### config.mk
export PLATFORM = ihp-sg13g2
export DESIGN_NAME = mod_updown_counter_flat
export DESIGN_NICKNAME = d
export VERILOG_FILES = /design/src/rtl/mod_updown_counter_pkg.sv /design/src/rtl/mod_updown_counter_if.sv /design/src/rtl/mod_updown_counter_count_next_logic.sv /design/src/rtl/mod_updown_counter.sv /design/src/flat_wrapper.sv
export SDC_FILE = /design/constraint.sdc
export NUM_CORES = 1
export LEC_CHECK = 0
export BUFFER_PORTS_ARGS = -buffer_cell sg13g2_buf_2
export CORE_AREA = 18 18 81 84
export DETAILED_ROUTE_END_ITERATION = 16
export DIE_AREA = 0 0 99 102
export MAX_ROUTING_LAYER = Metal4
export RECOVER_POWER = 100
export SLEW_MARGIN = 30
export SYNTH_ARGS = -nofsm -noshare
export SYNTH_HDL_FRONTEND = slang
export SYNTH_SLANG_ARGS = --single-unit
### constraint.sdc
create_clock -name clk -period 1.4 [get_ports clk]
set_input_delay 0.42 -clock clk [delete_from_list [all_inputs] [get_ports clk]]
set_output_delay 0.42 -clock clk [all_outputs]
set_load 0.1 [all_outputs]
### src/rtl/mod_updown_counter_pkg.sv
// ============================================================================
// counter_pkg : mode encodings shared by the up/down counter files
// Revision    : 1.0
// ============================================================================
`default_nettype none

package counter_pkg;

  localparam int MODE_W = 2;

  localparam logic [MODE_W-1:0] MODE_MODULO  = 2'b00;
  localparam logic [MODE_W-1:0] MODE_ONESHOT = 2'b01;
  localparam logic [MODE_W-1:0] MODE_HOLD    = 2'b10;

  // Any mode with the hold bit set (10 or 11) freezes the counter.
  function automatic logic mode_counts(input logic [MODE_W-1:0] mode);
    return (mode & MODE_HOLD) == '0;
  endfunction

endpackage

`default_nettype wire

### src/rtl/mod_updown_counter_if.sv
// ============================================================================
// mod_updown_counter_if : control and status bundle of the up/down counter
// Revision              : 1.0
// ============================================================================
`default_nettype none

interface mod_updown_counter_if #(
  parameter int WIDTH = 3
);
  import counter_pkg::*;

  logic                clear;
  logic                en;
  logic                up;
  logic [MODE_W-1:0]   mode;
  logic                load;
  logic [WIDTH-1:0]    load_val;
  logic [WIDTH-1:0]    q;
  logic                tc;
  logic                done;

  modport master (
    output clear, en, up, mode, load, load_val,
    input  q, tc, done
  );

  modport slave (
    input  clear, en, up, mode, load, load_val,
    output q, tc, done
  );

endinterface

`default_nettype wire

### src/rtl/mod_updown_counter_count_next_logic.sv
// ============================================================================
// count_next_logic : next count value and terminal/wrap events for one step
// Revision         : 1.0
// ============================================================================
`default_nettype none

module count_next_logic
  import counter_pkg::*;
#(
  parameter int WIDTH   = 3,
  parameter int MODULUS = 8
) (
  input  logic [WIDTH-1:0]  q,
  input  logic              up,
  input  logic [MODE_W-1:0] mode,
  input  logic              done,
  output logic [WIDTH-1:0]  q_nxt,
  output logic              at_term,
  output logic              wrap
);

  localparam logic [WIDTH-1:0] MAX_Q   = WIDTH'(MODULUS - 1);
  localparam logic [WIDTH:0]   MAX_EXT = (WIDTH + 1)'(MODULUS - 1);
  localparam logic [WIDTH:0]   ONE_EXT = (WIDTH + 1)'(1);

  logic [WIDTH:0]   step_ext;
  logic             out_of_range;
  logic [WIDTH-1:0] term;

  always_comb begin
    step_ext     = up ? ({1'b0, q} + ONE_EXT) : ({1'b0, q} - ONE_EXT);
    // Down from 0 underflows to all ones, so one compare covers both wraps.
    out_of_range = step_ext > MAX_EXT;
    term         = up ? MAX_Q : '0;

    q_nxt   = q;
    at_term = 1'b0;
    wrap    = 1'b0;

    if (!done && mode_counts(mode)) begin
      if (mode == MODE_MODULO) begin
        wrap  = out_of_range;
        q_nxt = out_of_range ? (up ? '0 : MAX_Q) : step_ext[WIDTH-1:0];
      end else begin
        at_term = 1'b1;
        if (q != term) begin
          q_nxt   = step_ext[WIDTH-1:0];
          at_term = (step_ext[WIDTH-1:0] == term);
        end
      end
    end
  end

endmodule

`default_nettype wire

### src/rtl/mod_updown_counter.sv
// ============================================================================
// mod_updown_counter : synchronous up/down counter with modulus, load,
//                      one-shot mode and registered terminal-count pulse
// Revision           : 1.0
// ============================================================================
`default_nettype none

module mod_updown_counter
  import counter_pkg::*;
#(
  parameter int WIDTH   = 3,
  parameter int MODULUS = 8
) (
  input  logic                 clk,
  input  logic                 reset,
  mod_updown_counter_if.slave  bus
);

  localparam logic [WIDTH-1:0] MAX_Q = WIDTH'(MODULUS - 1);

  logic [WIDTH-1:0] q_reg;
  logic [WIDTH-1:0] q_d;
  logic [WIDTH-1:0] q_step;
  logic [WIDTH-1:0] load_clamped;
  logic             tc_reg;
  logic             tc_d;
  logic             done_reg;
  logic             done_d;
  logic             at_term;
  logic             wrap;

  count_next_logic #(
    .WIDTH   (WIDTH),
    .MODULUS (MODULUS)
  ) u_next (
    .q       (q_reg),
    .up      (bus.up),
    .mode    (bus.mode),
    .done    (done_reg),
    .q_nxt   (q_step),
    .at_term (at_term),
    .wrap    (wrap)
  );

  // Priority: clear > load > count > hold; tc is only ever a one-cycle pulse.
  always_comb begin
    load_clamped = (bus.load_val > MAX_Q) ? MAX_Q : bus.load_val;
    q_d          = q_reg;
    tc_d         = 1'b0;
    done_d       = done_reg;

    if (bus.clear) begin
      q_d    = '0;
      done_d = 1'b0;
    end else if (bus.load) begin
      q_d    = load_clamped;
      done_d = 1'b0;
    end else if (bus.en) begin
      q_d    = q_step;
      tc_d   = wrap | at_term;
      done_d = done_reg | at_term;
    end
  end

  always_ff @(posedge clk or negedge reset) begin
    if (!reset) begin
      q_reg    <= '0;
      tc_reg   <= 1'b0;
      done_reg <= 1'b0;
    end else begin
      q_reg    <= q_d;
      tc_reg   <= tc_d;
      done_reg <= done_d;
    end
  end

  assign bus.q    = q_reg;
  assign bus.tc   = tc_reg;
  assign bus.done = done_reg;

endmodule

`default_nettype wire

### src/flat_wrapper.sv
// flat-port wrapper written by rule: the top's interface ports become plain ports
module mod_updown_counter_flat import counter_pkg::*;
#(
  parameter int WIDTH   = 3,
  parameter int MODULUS = 8
)
  (clk, reset, bus_clear, bus_en, bus_up, bus_mode, bus_load, bus_load_val, bus_q, bus_tc, bus_done);
  mod_updown_counter_if #(.WIDTH(WIDTH)) bus_i ();
  input  logic clk;
  input  logic reset;
  input wire logic [$bits(bus_i.clear)-1:0] bus_clear;
  input wire logic [$bits(bus_i.en)-1:0] bus_en;
  input wire logic [$bits(bus_i.up)-1:0] bus_up;
  input wire logic [$bits(bus_i.mode)-1:0] bus_mode;
  input wire logic [$bits(bus_i.load)-1:0] bus_load;
  input wire logic [$bits(bus_i.load_val)-1:0] bus_load_val;
  output wire logic [$bits(bus_i.q)-1:0] bus_q;
  output wire logic [$bits(bus_i.tc)-1:0] bus_tc;
  output wire logic [$bits(bus_i.done)-1:0] bus_done;
  assign bus_i.clear = bus_clear;
  assign bus_i.en = bus_en;
  assign bus_i.up = bus_up;
  assign bus_i.mode = bus_mode;
  assign bus_i.load = bus_load;
  assign bus_i.load_val = bus_load_val;
  assign bus_q = bus_i.q;
  assign bus_tc = bus_i.tc;
  assign bus_done = bus_i.done;
  mod_updown_counter #(.WIDTH(WIDTH), .MODULUS(MODULUS)) u_core (.clk(clk), .reset(reset), .bus(bus_i));
endmodule
### ihp-sg13g2_excerpts/config.mk
# Excerpt of ihp-sg13g2/config.mk
# A value set with ?= is a default, which the design's own settings replace.
export DONT_USE_CELLS += \
sg13g2_lgcp_1 \
sg13g2_sighold \
sg13g2_slgcp_1 \
sg13g2_dfrbp_2
export IO_PLACER_V ?= Metal2
export IO_PLACER_H ?= Metal3
export MIN_ROUTING_LAYER    ?= Metal2
export MAX_ROUTING_LAYER    ?= Metal5
### ihp-sg13g2_excerpts/tech.lef
# Excerpt of ihp-sg13g2/lef/sg13g2_tech.lef
LAYER Metal1
  TYPE ROUTING ;
  DIRECTION HORIZONTAL ;
  PITCH 0.42 ;
  WIDTH 0.16 ;
END Metal1
LAYER Metal2
  TYPE ROUTING ;
  DIRECTION VERTICAL ;
  PITCH 0.48 ;
  WIDTH 0.20 ;
END Metal2
LAYER Metal3
  TYPE ROUTING ;
  DIRECTION HORIZONTAL ;
  PITCH 0.42 ;
  WIDTH 0.20 ;
END Metal3
LAYER Metal4
  TYPE ROUTING ;
  DIRECTION VERTICAL ;
  PITCH 0.48 ;
  WIDTH 0.20 ;
END Metal4
LAYER Metal5
  TYPE ROUTING ;
  DIRECTION HORIZONTAL ;
  PITCH 0.42 ;
  WIDTH 0.20 ;
END Metal5
# Excerpt of ihp-sg13g2/lef/sg13g2_stdcell.lef
SITE CoreSite
  CLASS CORE ;
  SIZE 0.48 BY 3.78 ;
END CoreSite
### ihp-sg13g2_excerpts/setRC.tcl
# Excerpt of ihp-sg13g2/setRC.tcl
# Resistance in kohm and capacitance in pF, per um of wire. Final timing uses extracted values instead.
set_layer_rc -layer Metal2 -resistance 2.53519E-03 -capacitance 1.69121E-04
set_layer_rc -layer Metal3 -resistance 1.54329E-03 -capacitance 1.82832E-04
set_layer_rc -layer Metal4 -resistance 6.31424E-04 -capacitance 1.66454E-04
set_layer_rc -layer Metal5 -resistance 6.84051E-04 -capacitance 8.57431E-05
set_wire_rc -signal -resistance 2.07259E-03 -capacitance 1.73072E-04
set_wire_rc -clock -resistance 2.48603E-03 -capacitance 1.44812E-04
### ihp-sg13g2_excerpts/cells.lib
/* Excerpt of the cell library that the flow read, with its values unchanged. It holds, for a
   selection of cell families, the type with the most total area after synthesis. It also covers
   part of the worst setup path after synthesis. Some of that path's arcs have their delay table,
   with only the index points near the path's slews and loads. Where several tables fit an arc's
   edges, the slowest sets its delay; tables that set no delay on this path are left out. Further
   tables are examples, with their first few index points only. Other cells, attributes and tables
   are omitted. */
/* ihp-sg13g2/lib/sg13g2_stdcell_typ_1p20V_25C.lib */
library (sg13g2_stdcell_typ_1p20V_25C) {
  delay_model : table_lookup;
  capacitive_load_unit (1,pf);
  leakage_power_unit : "1pW";
  time_unit : "1ns";
  voltage_unit : "1V";
  nom_temperature : 25;
  nom_voltage : 1.2;
  operating_conditions (sg13g2_stdcell_typ_1p20V_25C) {
    process : 1;
    temperature : 25;
    voltage : 1.2;
  }
  power_lut_template (POWER_7x7ds1) {
    variable_1 : input_transition_time;
    variable_2 : total_output_net_capacitance;
  }
  lu_table_template (TIMING_DELAY_7x7ds1) {
    variable_1 : input_net_transition;
    variable_2 : total_output_net_capacitance;
  }
  power_lut_template (passive_POWER_7x1ds1) {
    variable_1 : input_transition_time;
  }
  cell (sg13g2_a221oi_1) {
    area : 14.5152;
    pin (Y) {
      direction : "output";
      function : "!((A1*A2)+(B1*B2)+C1)";
      max_capacitance : 0.3;
      timing () {
        related_pin : "A2";
        timing_sense : negative_unate;
        timing_type : combinational;
        when : "(A1 * B1 * !B2 * !C1)";
        cell_rise (TIMING_DELAY_7x7ds1) {
          index_1 ("0.0186, 0.0966");
          index_2 ("0.001, 0.0234");
          values ( \
            "0.118621, 0.318279", \
            "0.148888, 0.349803" \
          );
        }
      }
    }
    pin (A1) {
      direction : "input";
      capacitance : 0.00296655;
    }
    pin (A2) {
      direction : "input";
      capacitance : 0.00300247;
    }
    pin (B1) {
      direction : "input";
      capacitance : 0.00292453;
    }
    pin (B2) {
      direction : "input";
      capacitance : 0.00302059;
    }
    pin (C1) {
      direction : "input";
      capacitance : 0.0028559;
    }
  }
  cell (sg13g2_dfrbpq_1) {
    area : 48.9888;
    cell_leakage_power : 510.516;
    pin (Q) {
      direction : "output";
      function : "IQ";
      max_capacitance : 0.3;
      timing () {
        related_pin : "CLK";
        timing_sense : non_unate;
        timing_type : rising_edge;
        cell_rise (TIMING_DELAY_7x7ds1) {
          index_1 ("0.0186, 0.0966");
          index_2 ("0.108, 0.18, 0.3");
          values ( \
            "0.456284, 0.655461, 0.98727", \
            "0.494267, 0.693571, 1.02603" \
          );
        }
      }
    }
    pin (CLK) {
      direction : "input";
      capacitance : 0.00276968;
      internal_power () {
        rise_power (passive_POWER_7x1ds1) {
          index_1 ("0.0186, 0.0966, 0.174");
          values ( \
            "0.0110468, 0.0106605, 0.0106869" \
          );
        }
      }
    }
    pin (D) {
      direction : "input";
      capacitance : 0.00141962;
    }
    pin (RESET_B) {
      direction : "input";
      capacitance : 0.00508666;
    }
    ff (IQ,IQN) {
      clear : "RESET_B'";
      clocked_on : "CLK";
      next_state : "D";
    }
  }
  cell (sg13g2_mux2_1) {
    area : 18.144;
    cell_leakage_power : 246.339;
    pin (X) {
      direction : "output";
      function : "(!S*A0)+(S*A1)";
      max_capacitance : 0.3;
    }
    pin (A0) {
      direction : "input";
      capacitance : 0.00278055;
    }
    pin (A1) {
      direction : "input";
      capacitance : 0.00288461;
    }
    pin (S) {
      direction : "input";
      capacitance : 0.00505031;
    }
  }
  cell (sg13g2_nor2_1) {
    area : 7.2576;
    cell_leakage_power : 82.9235;
    pin (Y) {
      direction : "output";
      function : "!(A+B)";
      max_capacitance : 0.3;
      internal_power () {
        related_pin : "B";
        rise_power (POWER_7x7ds1) {
          index_1 ("0.0186, 0.0966");
          index_2 ("0.001, 0.0234");
          values ( \
            "0.00214703, 0.00254861", \
            "0.00206685, 0.00230515" \
          );
        }
      }
    }
    pin (A) {
      direction : "input";
      capacitance : 0.00304068;
    }
    pin (B) {
      direction : "input";
      capacitance : 0.00291906;
    }
  }
  cell (sg13g2_o21ai_1) {
    area : 9.072;
    pin (Y) {
      direction : "output";
      function : "!((A1+A2)*B1)";
      max_capacitance : 0.3;
      timing () {
        related_pin : "A2";
        timing_sense : negative_unate;
        timing_type : combinational;
        cell_fall (TIMING_DELAY_7x7ds1) {
          index_1 ("0.0186, 0.0966");
          index_2 ("0.001, 0.0234, 0.039");
          values ( \
            "0.0393224, 0.133673, 0.19786", \
            "0.0625656, 0.168741, 0.233757" \
          );
        }
      }
    }
    pin (A1) {
      direction : "input";
      capacitance : 0.00337155;
    }
    pin (A2) {
      direction : "input";
      capacitance : 0.0033406;
    }
    pin (B1) {
      direction : "input";
      capacitance : 0.00320963;
    }
  }
  cell (sg13g2_xnor2_1) {
    area : 14.5152;
    pin (Y) {
      direction : "output";
      function : "!(A^B)";
      max_capacitance : 0.3;
      timing () {
        related_pin : "B";
        timing_sense : positive_unate;
        timing_type : combinational;
        when : "A";
        cell_fall (TIMING_DELAY_7x7ds1) {
          index_1 ("0.0186, 0.0966");
          index_2 ("0.001, 0.0234");
          values ( \
            "0.0719399, 0.16319", \
            "0.103958, 0.197621" \
          );
        }
      }
    }
    pin (A) {
      direction : "input";
      capacitance : 0.00562179;
    }
    pin (B) {
      direction : "input";
      capacitance : 0.00508831;
    }
  }
}
### The excerpt's cells in the synthesized netlist

Cells by type
* dfrbpq_1: number 5, total area 244.9 µm²
* nor2_1: number 7, total area 50.8 µm²
* mux2_1: number 2, total area 36.3 µm²
* xnor2_1: number 2, total area 29.0 µm²
* o21ai_1: number 2, total area 18.1 µm²
* a221oi_1: number 1, total area 14.5 µm²
* other types (16): number 24, total area 259.5 µm²
* all cells: number 43, total area 653.2 µm²

### Slew, load and delay along the worst setup path after synthesis

No wires, ideal clock.

* kind: register -> register
* launch clock arrival: 0.0000 ns

Arcs
* dfrbpq_1: arc CLK->Q, edges rise->rise, slew at the input 0.0000 ns, output load 0.1280 pF, cell delay 0.5026 ns, output arrival 0.5026 ns
* or2_1: arc A->X, edges rise->rise, slew at the input 0.5227 ns, output load 0.0035 pF, cell delay 0.1894 ns, output arrival 0.6920 ns
* o21ai_1: arc A2->Y, edges rise->fall, slew at the input 0.0423 ns, output load 0.0051 pF, cell delay 0.0642 ns, output arrival 0.7562 ns
* xnor2_1: arc B->Y, edges fall->fall, slew at the input 0.0547 ns, output load 0.0030 pF, cell delay 0.0948 ns, output arrival 0.8510 ns
* a221oi_1: arc A2->Y, edges fall->rise, slew at the input 0.0902 ns, output load 0.0027 pF, cell delay 0.1616 ns, output arrival 1.0126 ns
* a21o_1: arc B1->X, edges rise->rise, slew at the input 0.1061 ns, output load 0.0014 pF, cell delay 0.0908 ns, output arrival 1.1034 ns

* arrival time: 1.1034 ns
* data required time: 1.2790 ns
* slack: 0.1756 ns

==> impl_metrics.py <==
metrics = {
    "final_layout": {
        "ff_latch_area_um2": 244.9,
        "post-route-util_pct": 20.23,
        "final_cell_mix": "buf_2, nor2_1, buf_1, dfrbpq_1",
        "drive_gt1_share_pct": 26.98,
        "largest_reg_flops": 3,
        "nNetsFinal": 75,
        "syn_to_final_growth_pct": 24.17,
        "multi_input_area_um2": 393.7,
        "diodes": 0,
        "final_common_cell": "buf_2",
        "stdcell_count": 63,
        "fin_area_um2": 811.0,
        "final.fill_count": 307,
    },
    "synthesis": {
        "synth.yosys.seq_area_share_pct": 37.50,
        "synth_cells": 43,
        "synth_compound_area_share_pct": 13.89,
        "synth_comb_area_leader": "simple AND/OR/NAND/NOR gates",
        "syn-num-nets": 54,
        "yosys.area_share.simple_pct": 35.56,
        "syn-cell-area_um2": 653.2,
        "synth_cell_types": 22,
        "yosys_warnings": 1,
        "synth_mux_area_share_pct": 5.556,
        "ys_ff_latch": 5,
        "synth-xor-area-share_pct": 6.667,
        "post_synth.cell_area_avg_um2": 15.19,
    },
    "clock_tree": {
        "clkLatencyLatePin_ps": 140,
        "clockBufferDepth": 2,
        "postCtsSetupRepairBufs": 0,
        "htree_num_levels": 1,
        "cts_tree": "built",
        "path_clk_slew_ps": 30,
        "cts_root_buf": "buf_2",
        "hold_buffers": 0,
        "cts-resized-gates": 0,
        "clkSinkCount": 5,
        "numCtsBuffers": 3,
    },
    "worst_hold_path": {
        "worstHoldStart": "u_core.bus.done",
        "hold_depth": 2,
        "worst_hold_path_type": "reg -> reg",
    },
    "grt": {
        "grt_overflow": 0,
        "antenna_found_initial": 0,
        "track_usage_pct": 2.865,
        "grt_max_degree": 9,
        "grt_pass1_vias": 395,
        "grt_pass1_wl_mm": 2.196,
    },
    "power_and_ir_drop": {
        "power.internal_w": 0.0002914,
        "power_leakage_nw": 198.2,
        "clkPwrFrac_pct": 19.0,
        "switching_share_pct": 28.16,
        "seq_power_share_pct": 53.4,
        "p_sw_w": 0.0001143,
        "cellPowerDensity_mw_per_mm2": 500.5,
        "comb_power_share_pct": 27.6,
        "peakVddDrop_mv": 4.936,
    },
    "timing": {
        "skew_ps": 0.3979,
        "drv_fanout": 0,
        "fmax_mhz": 816.2,
        "hold-worst-slack_ps": 303.8,
        "rsz0062_at_grt": "no",
        "maxSlewViolCount": 0,
        "fin_tns_setup_ps": 0,
        "hold_viol": 0,
        "tightest_slew_ps": 421.5,
        "slew_headroom_pct": 83.19,
        "period_share_pct": 87.52,
        "setup_viol": 0,
        "min_period_ps": 1225,
    },
    "placement": {
        "postPlaceCellArea_um2": 796.5,
        "io_buffers": 15,
        "gp_congestion": 0.6045,
        "dp_hpwl_mm": 1.120,
        "dpl.cell_count": 59,
    },
    "routing": {
        "firstDrtPassIters": 4,
        "viasPerCell": 5.603,
        "drt_first_iter_violations": 38,
        "drc": 0,
        "post_drt_wl_per_cell_um": 21.06,
        "routedLengthmetal2_um": 603,
        "postRouteAntennaNets": 0,
        "vias": 353,
        "wirelength_mm": 1.327,
        "dr_wl_metal4_um": 2,
        "dr_wl_metal3_um": 722,
    },
    "floorplanning": {
        "nWellTaps": 0,
        "start_util_pct": 16.29,
        "core-area_mm2": 0.004010,
        "die_area_mm2": 0.01010,
        "rows": 17,
        "die_w_um": 99,
        "die_h_um": 102,
        "num_io_pins": 16,
    },
    "setup_path": {
        "cp_num_cells": 1,
        "startpoint_type": "register",
        "crit_family": "buffers and inverters",
        "path_class": "reg -> out",
        "crit_fanout": 8,
        "setup.worst_path.start": "u_core.bus.q[0]",
        "cpPeakStageDelay_ps": 390,
        "reg2reg_from": "u_core.bus.q[1]",
        "required_ps": 980,
        "timing.critical_path.buf_inv": 1,
        "worst_ep_arrival_time_ps": 810,
        "r2r_cells": 6,
        "crit_chain": "buf_1",
        "end_kind": "output pin",
        "slowest_stage": "buf_1",
    },
    "run": {
        "maxCapViolCount": 0,
    },
    "outcome": {
        "status": "complete, no violations",
    },
}
-- per-stage QoR --
stage                     worst slack [ps]  power (W)
after floorplan                      175.6  0.0003014
after global placement               270.1  0.0003334
after detailed placement             257.8  0.0003343
after CTS                            219.4  0.0004119
after global routing                 131.7  0.0004282
final                                174.8  0.0004059
-- final timing paths --
kind                            slack, ps               to
max in group asynchronous             840  u_core.bus.done
worst min-delay path                  300  u_core.bus.done
worst max register to register        340  u_core.bus.q[0]
worst max-delay path                  170         bus_q[0]
min in group asynchronous             540  u_core.bus.q[2]
worst min register to register        300  u_core.bus.done
-- logic make-up (layout without fill, tap and decap cells) --
family	Yosys count	count (layout)
simple gates	24	24
xor+xnor	3	3
flops	5	5
buf+inv	1	21
compound gates	8	8
mux	2	2
-- per-layer routing --
metal	global-route usage, %	part of all wire, %
Metal5	-	0
Metal2	4.607	45
Metal4	0	0.15
Metal3	3.753	54
-- cell usage after synthesis --
library cell  number  area share [%]
nor4_2             1             3.3
or2_1              1             1.4
a21oi_1            2             2.8
inv_1              1            0.83
a21o_1             2             3.9
nor2_2             3             5.0
mux2_1             2             5.6
nor2_1             7             7.8
nand3b_1           1             1.9
nor3_1             1             1.4
xnor2_1            2             4.4
nand2_1            2             2.2
nand3_1            3             4.2
a21oi_2            1             2.2
dfrbpq_1           5              38
nand4_1            1             1.7
or2_2              1             1.7
a221oi_1           1             2.2
o21ai_1            2             2.8
and4_1             1             2.2
xor2_1             1             2.2
nor2b_1            2             2.8
-- power groups by stage --
| stage | Combinational (W) | Clock, W | Sequential [W] |
|---|---|---|---|
| 6_report | 0.000112 | 0.0000771 | 0.000217 |
| 5_1_grt | 0.000123 | 0.0000870 | 0.000218 |
| 4_1_cts | 0.000115 | 0.0000794 | 0.000217 |
| 3_5_place_dp | 0.000115 | 0 | 0.000219 |
| 3_3_place_gp | 0.000114 | 0 | 0.000219 |
| 2_1_floorplan | 0.0000453 | 0 | 0.000256 |
-- layout make-up --
cell class / instances / share of cell area (%)
Clock buffer: 3 / 3.356
Clock inverter: 1 / 0.6711
Inverter: 1 / 0.6711
Multi-Input combinational cell: 37 / 48.55
Sequential cell: 5 / 30.20
Timing Repair Buffer: 16 / 16.55
Power figures use the tool's default switching activity.
